==> src/rtl/up_down_pkg.sv <==
// Shared types and constants for the up/down counter sequencer.
package up_down_pkg;

    localparam int   CNT_W     = 4;
    localparam int   CNT_MAX   = 7;
    localparam logic MODE_UP   = 1'b1;
    localparam logic MODE_DOWN = 1'b0;

    typedef enum logic [2:0] {
        ST_IDLE,
        ST_CLR,
        ST_UP,
        ST_DWELL,
        ST_DOWN,
        ST_DONE
    } state_t;

endpackage

==> src/rtl/up_down_step_timer.sv <==
// Loadable down-counter with a zero flag; times the UP, DWELL and DOWN phases.
module up_down_step_timer #(
    parameter int TW = 4
) (
    input  logic          clk,
    input  logic          rst,
    input  logic          i_load,
    input  logic [TW-1:0] i_load_val,
    input  logic          i_dec,
    output logic          o_zero
);

    logic [TW-1:0] r_cnt;

    always_ff @(posedge clk) begin
        if (rst) begin
            r_cnt <= '0;
        end else if (i_load) begin
            r_cnt <= i_load_val;
        end else if (i_dec && (r_cnt != '0)) begin
            r_cnt <= r_cnt - TW'(1);
        end
    end

    assign o_zero = (r_cnt == '0);

endmodule

==> src/rtl/up_down_seq_ctrl.sv <==
// Sequencer driving clear/up/dwell/down passes of the wrapping up/down counter.
// Optional counter self-check is built when SELF_CHECK_EN is defined.
module up_down_seq_ctrl
    import up_down_pkg::*;
#(
    parameter int W         = CNT_W,
    parameter int MAX_STATE = CNT_MAX,
    parameter int DWELL_CYC = 2
) (
    input  logic         clk,
    input  logic         rst,
    input  logic         start,
    input  logic         abort,
    input  logic [W-1:0] up_steps,
    input  logic [W-1:0] down_steps,
    input  logic [2:0]   passes,
    input  logic [W-1:0] cnt_value,
    output logic         ctr_rst,
    output logic         ctr_en,
    output logic         ctr_mode,
    output logic         busy,
    output logic         done,
    output logic         err
);

    localparam int DW_W = $clog2(DWELL_CYC + 1);
    localparam int TW   = (W > DW_W) ? W : DW_W;
    localparam logic [TW-1:0] DWELL_LOAD = TW'(DWELL_CYC - 1);

    state_t        r_state, w_state_nx;
    logic [W-1:0]  r_up_lat, r_down_lat;
    logic [2:0]    r_passes_lat, r_pass_idx;
    logic [2:0]    w_passes_eff;
    logic          w_more;
    logic          w_accept, w_pass_inc;
    logic          w_tmr_load, w_tmr_dec, w_tmr_zero;
    logic [TW-1:0] w_tmr_val;
    state_t        w_up_state;
    logic [TW-1:0] w_up_load;

    up_down_step_timer #(.TW(TW)) u_timer (
        .clk        (clk),
        .rst        (rst),
        .i_load     (w_tmr_load),
        .i_load_val (w_tmr_val),
        .i_dec      (w_tmr_dec),
        .o_zero     (w_tmr_zero)
    );

    assign w_passes_eff = (r_passes_lat == 3'd0) ? 3'd1 : r_passes_lat;
    assign w_more       = (r_pass_idx < (w_passes_eff - 3'd1));
    // A zero-length UP phase falls straight through to DWELL.
    assign w_up_state   = (r_up_lat == '0) ? ST_DWELL : ST_UP;
    assign w_up_load    = (r_up_lat == '0) ? DWELL_LOAD : TW'(r_up_lat - W'(1));

    always_comb begin
        w_state_nx = r_state;
        w_accept   = 1'b0;
        w_pass_inc = 1'b0;
        w_tmr_load = 1'b0;
        w_tmr_dec  = 1'b0;
        w_tmr_val  = '0;
        case (r_state)
            ST_IDLE: begin
                if (start) begin
                    w_state_nx = ST_CLR;
                    w_accept   = 1'b1;
                end
            end
            ST_CLR: begin
                w_state_nx = w_up_state;
                w_tmr_load = 1'b1;
                w_tmr_val  = w_up_load;
            end
            ST_UP: begin
                if (w_tmr_zero) begin
                    w_state_nx = ST_DWELL;
                    w_tmr_load = 1'b1;
                    w_tmr_val  = DWELL_LOAD;
                end else begin
                    w_tmr_dec = 1'b1;
                end
            end
            ST_DWELL: begin
                if (!w_tmr_zero) begin
                    w_tmr_dec = 1'b1;
                end else if (down_nonzero()) begin
                    w_state_nx = ST_DOWN;
                    w_tmr_load = 1'b1;
                    w_tmr_val  = TW'(r_down_lat - W'(1));
                end else if (w_more) begin
                    w_state_nx = w_up_state;
                    w_pass_inc = 1'b1;
                    w_tmr_load = 1'b1;
                    w_tmr_val  = w_up_load;
                end else begin
                    w_state_nx = ST_DONE;
                end
            end
            ST_DOWN: begin
                if (!w_tmr_zero) begin
                    w_tmr_dec = 1'b1;
                end else if (w_more) begin
                    w_state_nx = w_up_state;
                    w_pass_inc = 1'b1;
                    w_tmr_load = 1'b1;
                    w_tmr_val  = w_up_load;
                end else begin
                    w_state_nx = ST_DONE;
                end
            end
            ST_DONE:  w_state_nx = ST_IDLE;
            default:  w_state_nx = ST_IDLE;
        endcase
        // Abort beats everything, including a simultaneous start in IDLE.
        if (abort) begin
            w_state_nx = ST_IDLE;
            w_accept   = 1'b0;
            w_pass_inc = 1'b0;
            w_tmr_load = 1'b0;
            w_tmr_dec  = 1'b0;
        end
    end

    function automatic logic down_nonzero();
        return (r_down_lat != '0);
    endfunction

    always_ff @(posedge clk) begin
        if (rst) begin
            r_state      <= ST_IDLE;
            ctr_rst      <= 1'b0;
            ctr_en       <= 1'b0;
            ctr_mode     <= 1'b0;
            busy         <= 1'b0;
            done         <= 1'b0;
            r_up_lat     <= '0;
            r_down_lat   <= '0;
            r_passes_lat <= '0;
            r_pass_idx   <= '0;
        end else begin
            // Outputs are decoded from the next state so they line up with it.
            r_state  <= w_state_nx;
            ctr_rst  <= (w_state_nx == ST_CLR);
            ctr_en   <= (w_state_nx == ST_UP) || (w_state_nx == ST_DOWN);
            busy     <= (w_state_nx == ST_CLR) || (w_state_nx == ST_UP) ||
                        (w_state_nx == ST_DWELL) || (w_state_nx == ST_DOWN);
            done     <= (w_state_nx == ST_DONE);
            if (w_state_nx == ST_UP) begin
                ctr_mode <= MODE_UP;
            end else if (w_state_nx == ST_DOWN) begin
                ctr_mode <= MODE_DOWN;
            end
            if (w_accept) begin
                r_up_lat     <= up_steps;
                r_down_lat   <= down_steps;
                r_passes_lat <= passes;
                r_pass_idx   <= '0;
            end else if (w_pass_inc) begin
                r_pass_idx   <= r_pass_idx + 3'd1;
            end
        end
    end

`ifdef SELF_CHECK_EN
    logic [W-1:0] r_exp_val, w_exp_nx;
    logic         r_err;

    always_comb begin
        w_exp_nx = r_exp_val;
        if (ctr_rst) begin
            w_exp_nx = '0;
        end else if (ctr_en && (ctr_mode == MODE_UP)) begin
            w_exp_nx = (r_exp_val == W'(MAX_STATE)) ? '0 : r_exp_val + W'(1);
        end else if (ctr_en) begin
            w_exp_nx = (r_exp_val == '0) ? W'(MAX_STATE) : r_exp_val - W'(1);
        end
    end

    always_ff @(posedge clk) begin
        if (rst) begin
            r_exp_val <= '0;
            r_err     <= 1'b0;
        end else begin
            r_exp_val <= w_exp_nx;
            if (w_accept) begin
                r_err <= 1'b0;
            end else if (busy && !ctr_rst && (cnt_value != r_exp_val)) begin
                r_err <= 1'b1;
            end
        end
    end

    assign err = r_err;
`else
    logic w_unused_chk;
    assign w_unused_chk = ^{cnt_value, W'(MAX_STATE)};
    assign err = 1'b0;
`endif

endmodule

==> config.mk <==
export PLATFORM = ihp-sg13g2
export DESIGN_NAME = up_down_seq_ctrl
export DESIGN_NICKNAME = d
export VERILOG_FILES = /design/src/rtl/up_down_pkg.sv /design/src/rtl/up_down_step_timer.sv /design/src/rtl/up_down_seq_ctrl.sv
export SDC_FILE = /design/constraint.sdc
export NUM_CORES = 1
export LEC_CHECK = 0
export BUFFER_PORTS_ARGS = -buffer_cell sg13g2_buf_2
export CORE_MARGIN = 20
export CORE_UTILIZATION = 51
export CTS_CLUSTER_SIZE = 6
export DETAILED_ROUTE_END_ITERATION = 8
export PLACE_DENSITY = 0.76
export SLEW_MARGIN = 15
export SYNTH_ARGS = -nofsm -noshare
export SYNTH_HDL_FRONTEND = slang
export SYNTH_HIERARCHICAL = 1
export SYNTH_SLANG_ARGS = --single-unit
export TNS_END_PERCENT = 10
==> constraint.sdc <==
create_clock -name clk -period 2.03 [get_ports clk]
set_clock_uncertainty 0.2 [all_clocks]
set_input_delay 0.406 -clock clk [delete_from_list [all_inputs] [get_ports clk]]
set_output_delay 0.406 -clock clk [all_outputs]
set_load 0.05 [all_outputs]
== Yosys cells after proc, flatten, opt, wreduce, memory -nomap -nowiden ==
Index checks and enable logic that the tools add are counted.

* Bits in registers: 26
* Latch bits: 0
* Memory bits (writable): 0
* Bits in read-only memories: 0
* Bits of input ports: 19
* Output and inout bits: 6
* Word-level logic and storage cells: 79
* Memories kept: 0

* Add/subtract/negate cells: 5
* Multiply operators: 0
* Divide/modulo/power cells: 0
* Magnitude comparators: 1
* Eq/ne operators: 9
* Shift-type cells: 0
* Mux-type cells: 38
* Bitwise gates (word level): 0
* Reduce and logical (&&, ||, !) cells: 15

{| class="wikitable"
|+ Operator list
! kind !! count
|-
| 4-bit two-way mux || 7
|-
| 3-bit two-way mux || 8
|-
| 1-bit two-way mux || 19
|-
| 4-bit one-hot mux with 4 select lines || 1
|-
| 3-bit one-hot mux with 5 select lines || 1
|-
| 3-bit by 2-bit equality test with 1-bit output, second input constant || 4
|-
| 4-bit by 1-bit subtractor with 4-bit output, second input constant || 3
|-
| 3-bit equality test, second input constant || 3
|-
| 4-bit zero test || 2
|-
| 4-bit nonzero test || 2
|-
| 3-bit by 1-bit equality test with 1-bit output, second input constant || 2
|-
| 3-bit zero test || 2
|-
| 1-bit logical OR || 4
|-
| 1-bit one-hot mux with 4 select lines || 1
|-
| 2-bit nonzero test || 2
|-
| 3-bit by 1-bit adder with 3-bit output, second input constant || 1
|-
| 3-bit less-than comparator || 1
|-
| 3-bit OR reduction || 1
|-
| 3-bit by 1-bit subtractor with 3-bit output, second input constant || 1
|-
| 1-bit one-hot mux with 2 select lines || 1
|-
| 2-bit OR reduction || 1
|-
| 1-bit logical AND || 1
|}

== Logic depth before layout (Yosys ltp) ==
Gate-level depths: netlist of run 1.

* Depth in word-level cells: 13
* Depth in mapped cells: 9
* Mapped depth without buffers: 9

== By module ==
The synthesis of run 1 kept the hierarchy.

{| class="wikitable"
|+ Modules (own cells, without submodules)
! module !! instances !! cells each !! area an instance (sq um) !! seq. area each (sq um)
|-
| up_down_seq_ctrl || 1 || 168 || 2576.4 || 1077.8
|-
| up_down_step_timer || 1 || 29 || 446.3 || 196.0
|}

== Worst setup path after synthesis of run 1 ==
Ideal clock, no wire load.

* Kind: register -> register
* From: reg, netlist name u_timer/r_cnt[1]
* To: reg r_down_lat[3]
* Library setup time: 0.122 ns
* Data arrival time: 1.569 ns
* Data required time: 1.708 ns
* Path slack: 0.140 ns
* Cell stages (with the launch flop): 8
* Path buffers: 1
* Period minus slack after synthesis: 1.890 ns
* Cells stage by stage: dfrbpq_1 nor4_2 nand3b_1 nand2_2 a221oi_1 nor4_2 buf_8 mux2_1

{| class="wikitable"
|+ RTL lines
! element !! RTL line !! RTL
|-
| end signal: assignment || up_down_seq_ctrl.sv:156 || <nowiki>r_down_lat <= down_steps;</nowiki>
|-
| end: declaration || up_down_seq_ctrl.sv:31 || <nowiki>logic [W-1:0] r_up_lat, r_down_lat;</nowiki>
|}

==> flow_metrics.tcl, run 1 <==
set metrics [dict create \
    min_from "ctr_mode" \
    ioPinCount 25 \
    crit_path_top_delay_cell "nor4_2" \
    postSynthAreaPerCell_um2 15.3 \
    drt-total-wl_um 4700 \
    routedWlPerCell_um 18.3 \
    clk_latency_ns 0.19 \
    cp-end-kind "flip-flop" \
    grt_pass1_wl_um 8020 \
    cp_slowest_stage_delay_ns 0.27 \
    whs_ns 0.0996 \
    drv_fanout 0 \
    path_cells "nor4_2 > and2_1 > nand4_1 > nand4_1 > o21ai_1 > nor4_2 > buf_8 > buf_1 > mux2_1" \
    p_per_area_nw_per_um2 313 \
    crit_fanout 8 \
    setup_viol_count_final 0 \
    ys_ff_latch 26 \
    rr_endpoint "r_passes_lat[2]" \
    port_buffers 19 \
    dp_worst_setup_slack_ns 0.165 \
    cts_resized 0 \
    cp.required_ns 1.91 \
    start_util 0.548 \
    reg2reg_depth 9 \
    num_rows 19 \
    die_h_um 117 \
    grt-ovfl-total 0 \
    core_area_um2 5520 \
    placed_area_um2 3440 \
    r2r_setup_slack_ns 0.17 \
    irDropWorstVdd_uv 2050 \
    vias 1415 \
    design_area_um2 3520 \
    grt_max_degree 9 \
    numClockSinks 26 \
    ant_nets 0 \
    clk_pin_slew_worst_paths_ns 0.05 \
    start_kind "flip-flop" \
    timing.rr.start "u_timer/r_cnt[0]" \
    cts_tree "built" \
    die_area_um2 13700 \
    cap_violations 0 \
    hold_viol 0 \
    cts_buffers 5 \
    area_delta_synth_final_pct 16.6 \
    arrival_ns 1.74 \
    maxSlewHeadroom 0.895 \
    hpwl_um 3710 \
    holdPathStages 2 \
    min_period_over_period 0.915 \
    layout.cells.non_filler 257 \
    tap_cells 0 \
    whs_endpoint "ctr_mode" \
    utilization 0.639 \
    drt_pass1_iterations 4 \
    rsz0062_at_grt "no" \
    drive_above_1_share 0.132 \
    power_mw 1.10 \
    ys.warnings.count 4 \
    drt_first_iter_violations 60 \
    antennaDiodeCount 0 \
    syn_inst 197 \
    fin_ws_ns 0.172 \
    synth.cell_area_um2 3020 \
    drv_slew 0 \
    viasPerCell 5.51 \
    root_buffer "buf_4" \
    final_nets 276 \
    critPathBufInv 2 \
    grt_pass1_vias 1425 \
    final.setup.tns_ns 0 \
    synth.distinct_cells 33 \
    drt_drc_violations_left 0 \
    placed_cells 250 \
    status "finished clean" \
    grtUsageTotal 0.0515 \
    gp_congestion 0.486 \
    finalCriticalPeriod_ns 1.86 \
    critPathKind "flip-flop to flip-flop" \
    fmaxAchievable_mhz 538 \
    path_delay_family "simple AND/OR/NAND/NOR gates" \
    synth_seq_area_share 0.421 \
    num-fill-cells 303 \
    die_w_um 117 \
    cts_hold_buf 0 \
    tightest_slew_ns 0.264 \
    cts_setup_buffers 0 \
    cts-htree-levels 2 \
    p_leak_nw 138 \
    hp-class "flip-flop to flip-flop" \
    clock_path_buffers 2 \
    antenna_found_initial 0 \
]
[cells in the mapped netlist, drive strengths merged]
cell	n	area share
a221oi	3	0.014
a22oi	1	0.0036
a21o	5	0.021
and3	3	0.013
or3	1	0.0042
and2	6	0.018
nand3	3	0.0090
nor2b	33	0.099
and4	1	0.0048
nor2	9	0.022
inv	10	0.018
nand4	5	0.018
buf	6	0.020
nor3	9	0.027
nand2b	8	0.026
xor2	1	0.0048
dfrbpq	26	0.42
nand3b	4	0.017
mux2	12	0.074
xnor2	3	0.014
a21oi	13	0.039
nor4	6	0.032
o21ai	13	0.039
nand2	12	0.030
tiehi	2	0.0048
tielo	1	0.0024
or2	1	0.0030
[cell usage in the layout (no fill, tap or decap), drive strengths merged]
| cell type | instances |
|---|---|
| xor2 | 1 |
| dfrbpq | 26 |
| a21oi | 13 |
| and4 | 1 |
| a221oi | 3 |
| or3 | 1 |
| o21ai | 13 |
| tiehi | 26 |
| nand3b | 4 |
| nor4 | 6 |
| nand2b | 8 |
| tielo | 1 |
| nor3 | 9 |
| and3 | 3 |
| a22oi | 1 |
| nand4 | 5 |
| nand3 | 3 |
| inv | 12 |
| xnor2 | 3 |
| a21o | 5 |
| mux2 | 12 |
| nor2b | 33 |
| buf | 40 |
| or2 | 1 |
| nor2 | 9 |
| and2 | 6 |
| nand2 | 12 |
[registers in the layout (all words and copies together), names as in the netlist]
register,cells
r_down_lat,4
r_state,3
ctr_rst,1
r_up_lat,4
ctr_mode,1
ctr_en,1
done,1
r_passes_lat,3
u_timer/r_cnt,4
busy,1
r_pass_idx,3
[report_power, final]
part / internal, mW / switching (mW) / total (mW)
clock: 0.0940 / 0.106 / 0.200
combinational: 0.0827 / 0.0832 / 0.166
sequential: 0.722 / 0.0140 / 0.736
[kinds of logic (layout without fill, tap and decap cells)]
| kind of cell | Yosys count | in the layout | synth area share |
|---|---|---|---|
| and+or+nand+nor | 101 | 101 | 0.322 |
| muxes | 12 | 12 | 0.0744 |
| buffers and inverters | 16 | 52 | 0.0384 |
| xor gates and xnor gates | 4 | 4 | 0.0192 |
| DFF | 26 | 26 | 0.421 |
| AOI/OAI and AO/OA | 35 | 35 | 0.117 |
| other | 3 | 27 | 0.00720 |
[worst register-to-register path, stage delays in order (launching register included)]
cell and delay, ns:
dfrbpq_1 0.21, nor4_2 0.27, and2_1 0.16, nand4_1 0.15
nand4_1 0.09, o21ai_1 0.09, nor4_2 0.20, buf_8 0.13
buf_1 0.09, mux2_1 0.16
[metal layers]
metal,global-route usage,wire (µm),vias up
Metal1,-,-,794
Metal2,0.126,2410,592
Metal3,0.0849,2130,29
Metal4,0,154,0
Metal5,0,0,-
[worst max-delay path by stage]
| stage | start | endpoint | cells past startpoint |
|---|---|---|---|
| after global placement | u_timer/r_cnt[1] | r_down_lat[3] | 9 |
| after detailed placement | u_timer/r_cnt[1] | r_passes_lat[2] | 9 |
| final | u_timer/r_cnt[0] | r_passes_lat[2] | 9 |
| after floorplan | u_timer/r_cnt[1] | r_down_lat[3] | 7 |
| after CTS | u_timer/r_cnt[1] | r_down_lat[3] | 9 |
| after global routing | u_timer/r_cnt[0] | r_passes_lat[2] | 9 |
[cell type report]
class / count / area (µm²) / area share
tie: 27 / 196 / 0.0556
multi-input combinational: 152 / 1610 / 0.457
timing repair buffer: 35 / 305 / 0.0865
inverter: 10 / 54.4 / 0.0154
clock buffer: 5 / 72.6 / 0.0206
sequential: 26 / 1270 / 0.361
clock inverter: 2 / 10.9 / 0.00309
(Power assumes the default switching activity.)
==> run 2, diff against run 1 <==
Settings changed: CTS_BUF_LIST from default to sg13g2_buf_8.
==> run 2 against run 1 <==
Design area rose by 1.3%. Largest cell class unchanged. Wire length rose by 1.2%. Cell count did not move. Via count fell by 0.92%. Worst hold slack got worse by 0.0048 ns. First-iteration DRC count rose by 42%.
==> flow_metrics.tcl, run 2 (same netlist as run 1, synthesis figures left out) <==
set metrics [dict create \
    status "finished clean" \
    drt-total-wl_um 4760 \
    viasPerCell 5.46 \
    grt-ovfl-total 0 \
    cts_hold_buf 0 \
    ff_latch_area_um2 1270 \
    hpwl_um 3710 \
    layout_commonest_cell "nor2b_1" \
    cp.required_ns 1.86 \
    root_buffer "buf_8" \
    crit_fanout 8 \
    start_util 0.548 \
    min_period_over_period 0.910 \
    ioPinCount 25 \
    finalCriticalPeriod_ns 1.85 \
    p_per_area_nw_per_um2 339 \
    p_leak_nw 137 \
    die_area_um2 13700 \
    multi_input_area_um2 1610 \
    fmaxAchievable_mhz 541 \
    placed_cells 250 \
    drive_above_1_share 0.132 \
    cts_tree "built" \
    hold_viol 0 \
    holdPathStages 2 \
    timing.rr.start "u_timer/r_cnt[0]" \
    clk_pin_slew_worst_paths_ns 0.03 \
    min_from "ctr_mode" \
    drv_fanout 0 \
    vias 1402 \
    tap_cells 0 \
    start_kind "flip-flop" \
    hp-class "flip-flop to flip-flop" \
    layout.cells.non_filler 257 \
    mostFrequentLayoutCells "nor2b_1, dfrbpq_1, tiehi" \
    num_rows 19 \
    die_h_um 117 \
    critPathKind "flip-flop to flip-flop" \
    cp-end-kind "flip-flop" \
    drv_slew 0 \
    area_delta_synth_final_pct 18.1 \
    die_w_um 117 \
    r2r_setup_slack_ns 0.18 \
    cts_resized 0 \
    antennaDiodeCount 0 \
    antenna_found_initial 0 \
    core_area_um2 5520 \
    num-fill-cells 299 \
    drt_first_iter_violations 85 \
    final_nets 276 \
    whs_ns 0.0949 \
    numClockSinks 26 \
    grt_max_degree 9 \
    cp_slowest_stage_delay_ns 0.27 \
    grtUsageTotal 0.0524 \
    final.setup.tns_ns 0 \
    grt_pass1_wl_um 8080 \
    port_buffers 19 \
    gp_congestion 0.486 \
    power_mw 1.21 \
    irDropWorstVdd_uv 2870 \
    cts-htree-levels 2 \
    ant_nets 0 \
    clk_latency_ns 0.14 \
    rsz0062_at_grt "no" \
    drt_pass1_iterations 4 \
    clock_path_buffers 2 \
    crit_path_top_delay_cell "nor4_2" \
    path_cells "nor4_2 > and2_1 > nand4_1 > nand4_1 > o21ai_1 > nor4_2 > buf_8 > buf_1 > mux2_1" \
    drt_drc_violations_left 0 \
    tightest_slew_ns 0.266 \
    cts_setup_buffers 0 \
    reg_top3 "r_down_lat x4, r_up_lat x4, u_timer/r_cnt x4" \
    whs_endpoint "ctr_mode" \
    cts_buffers 5 \
    cap_violations 0 \
    grt_pass1_vias 1423 \
    setup_viol_count_final 0 \
    routedWlPerCell_um 18.5 \
    maxSlewHeadroom 0.894 \
    rr_endpoint "r_passes_lat[2]" \
    arrival_ns 1.67 \
    reg2reg_depth 9 \
]
[run 2: area by class of cell]
class / instances / area share
multi-input cells: 152 / 0.451
flip-flops and latches: 26 / 0.357
repair buffers: 35 / 0.0854
tie cells: 27 / 0.0549
clock buffers: 5 / 0.0330
inverters: 10 / 0.0153
clock inverters: 2 / 0.00305
[run 2: metal layers]
metal	vias up	wire, µm	GRT usage	part of all wire
Metal5	-	0	0	0
Metal4	0	103	0	0.022
Metal3	17	2120	0.0856	0.45
Metal2	590	2530	0.129	0.53
Metal1	795	-	-	-
[run 2: metrics by stage]
| stage | area [µm²] | setup WS [ns] | util |
|---|---|---|---|
| after floorplan | 3200 | 0.140 | - |
| after global placement | 3440 | 0.147 | 0.624 |
| after detailed placement | 3440 | 0.165 | 0.624 |
| after CTS | 3570 | 0.151 | 0.647 |
| after global routing | 3570 | 0.00859 | 0.647 |
| final | 3570 | 0.183 | 0.647 |
[run 2: report_power, final]
part	total [mW]	switching (mW)	internal, mW
Clock	0.305	0.121	0.185
Sequential	0.739	0.0141	0.725
Combinational	0.167	0.0840	0.0827
[run 2: worst max-delay path, delay by kind of cell (launching register included)]
family | cells | cell delay, ns
AOI/OAI and AO/OA | 1 | 0.09
buffers and inverters | 2 | 0.22
DFF | 1 | 0.20
muxes | 1 | 0.16
and+or+nand+nor | 5 | 0.85
[run 2: how the worst max path moves through the flow]
stage / slack, ns / endpoint / depth (start not counted) / from
floorplan: 0.14 / r_down_lat[3] / 7 / u_timer/r_cnt[1]
global route: 0.009 / r_passes_lat[2] / 9 / u_timer/r_cnt[0]
global placement: 0.15 / r_down_lat[3] / 9 / u_timer/r_cnt[1]
finish: 0.18 / r_passes_lat[2] / 9 / u_timer/r_cnt[0]
CTS: 0.15 / r_down_lat[3] / 9 / u_timer/r_cnt[1]
detailed placement: 0.17 / r_passes_lat[2] / 9 / u_timer/r_cnt[1]
==> run 3, diff against run 2 <==
Settings changed: RECOVER_POWER from default to 25.
==> run 3 against run 2 <==
Design area down 0.25%. Worst hold slack worse by 0.00069 ns. Critical path type unchanged. Maximum frequency hardly changed. Combinational power about the same. Utilization shrank 0.16 points. Largest power group unchanged.
==> flow_metrics.tcl, run 3 (same netlist as run 1, synthesis figures left out) <==
set metrics [dict create \
    placed_area_um2 3440 \
    layout_commonest_cell "nor2b_1" \
    num_rows 19 \
    multi_input_area_um2 1610 \
    core_area_um2 5520 \
    final.setup.tns_ns 0 \
    p_per_area_nw_per_um2 340 \
    die_w_um 117 \
    ff_latch_area_um2 1270 \
    irDropWorstVdd_uv 2870 \
    tap_cells 0 \
    cp-end-kind "flip-flop" \
    start_kind "flip-flop" \
    cts-htree-levels 2 \
    num-fill-cells 300 \
    cp.required_ns 1.86 \
    cts_hold_buf 0 \
    tightest_slew_ns 0.265 \
    cap_violations 0 \
    start_util 0.548 \
    drv_fanout 0 \
    hp-class "flip-flop to flip-flop" \
    grtUsageTotal 0.0524 \
    whs_ns 0.0942 \
    hpwl_um 3710 \
    vias 1399 \
    grt_pass1_wl_um 8080 \
    path_cells "nor4_2 > and2_1 > nand4_1 > nand4_1 > o21ai_1 > nor4_2 > buf_8 > buf_1 > mux2_1" \
    cts_resized 0 \
    crit_path_top_delay_cell "nor4_2" \
    viasPerCell 5.44 \
    reg_top3 "r_down_lat x4, r_up_lat x4, u_timer/r_cnt x4" \
    drt_drc_violations_left 0 \
    die_area_um2 13700 \
    arrival_ns 1.68 \
    setup_viol_count_final 0 \
    critPathKind "flip-flop to flip-flop" \
    finalCriticalPeriod_ns 1.85 \
    numClockSinks 26 \
    design_area_um2 3560 \
    mostFrequentLayoutCells "nor2b_1, dfrbpq_1, tiehi" \
    ant_nets 0 \
    clock_path_buffers 2 \
    cts_buffers 5 \
    drt_first_iter_violations 97 \
    timing.rr.start "u_timer/r_cnt[0]" \
    crit_path_start "u_timer/r_cnt[0]" \
    final_nets 276 \
    critPathBufInv 2 \
    path_delay_family "simple AND/OR/NAND/NOR gates" \
    drt-total-wl_um 4750 \
    endpoint "r_passes_lat[2]" \
    ioPinCount 25 \
    cp_slowest_stage_delay_ns 0.27 \
    antenna_found_initial 0 \
    status "finished clean" \
    drive_above_1_share 0.113 \
    crit_fanout 8 \
    port_buffers 19 \
    cts_setup_buffers 0 \
    grt_max_degree 9 \
    fmaxAchievable_mhz 541 \
    reg2reg_depth 9 \
    antennaDiodeCount 0 \
    drt_pass1_iterations 4 \
    rsz0062_at_grt "no" \
    die_h_um 117 \
    area_delta_synth_final_pct 17.8 \
    grt_pass1_vias 1423 \
    hold_viol 0 \
    routedWlPerCell_um 18.5 \
    maxSlewHeadroom 0.894 \
    cp.depth 9 \
    r2r_setup_slack_ns 0.18 \
    power_mw 1.21 \
    min_period_over_period 0.910 \
    root_buffer "buf_8" \
    clk_pin_slew_worst_paths_ns 0.03 \
    cts_tree "built" \
    rr_endpoint "r_passes_lat[2]" \
    p_leak_nw 137 \
    clk_latency_ns 0.14 \
    grt-ovfl-total 0 \
    drv_slew 0 \
    gp_congestion 0.486 \
]
run 3: changes by cell type in the layout (fill, tap and decap cells not counted):
cell / before / now
buf_1: 15 / 20
buf_2: 19 / 14
run 3: metrics by stage:
stage | utilization | instances | worst slack, ns
floorplan | - | 221 | 0.140
global route | 0.645 | 257 | 0.00859
detailed placement | 0.624 | 250 | 0.165
finish | 0.645 | 257 | 0.182
global placement | 0.624 | 250 | 0.147
CTS | 0.647 | 257 | 0.151
run 3: area by class of cell:
class	count	share of cell area
clock buffers	5	0.0331
clock inverters	2	0.00306
inverters	10	0.0153
multi-input cells	152	0.453
flip-flops and latches	26	0.358
tie cells	27	0.0550
repair buffers	35	0.0831
run 3: worst reg2reg max path, stage by stage (launching register included):
cell      delay, ns
dfrbpq_1       0.20
nor4_2         0.27
and2_1         0.16
nand4_1        0.14
nand4_1        0.08
o21ai_1        0.09
nor4_2         0.20
buf_8          0.13
buf_1          0.09
mux2_1         0.16
run 3: worst min-delay path by stage:
stage	from	slack, ns	endpoint	cells after the start
6_report	ctr_mode	0.09	ctr_mode	2
3_5_place_dp	ctr_mode	0.09	ctr_mode	2
2_1_floorplan	r_pass_idx[2]	0.07	r_pass_idx[2]	2
5_1_grt	ctr_mode	0.12	ctr_mode	2
4_1_cts	ctr_mode	0.10	ctr_mode	2
3_3_place_gp	ctr_mode	0.09	ctr_mode	2
run 3: per-layer routing:
| metal | vias to the layer above | GRT usage | wire, µm |
|---|---|---|---|
| Metal5 | - | 0 | 0 |
| Metal4 | 0 | 0 | 103 |
| Metal3 | 17 | 0.0856 | 2120 |
| Metal2 | 588 | 0.129 | 2530 |
| Metal1 | 794 | - | - |
run 3: power by group:
group | total [mW] | internal [mW] | switching (mW)
clock | 0.306 | 0.185 | 0.121
combinational | 0.166 | 0.0818 | 0.0840
sequential | 0.739 | 0.725 | 0.0141
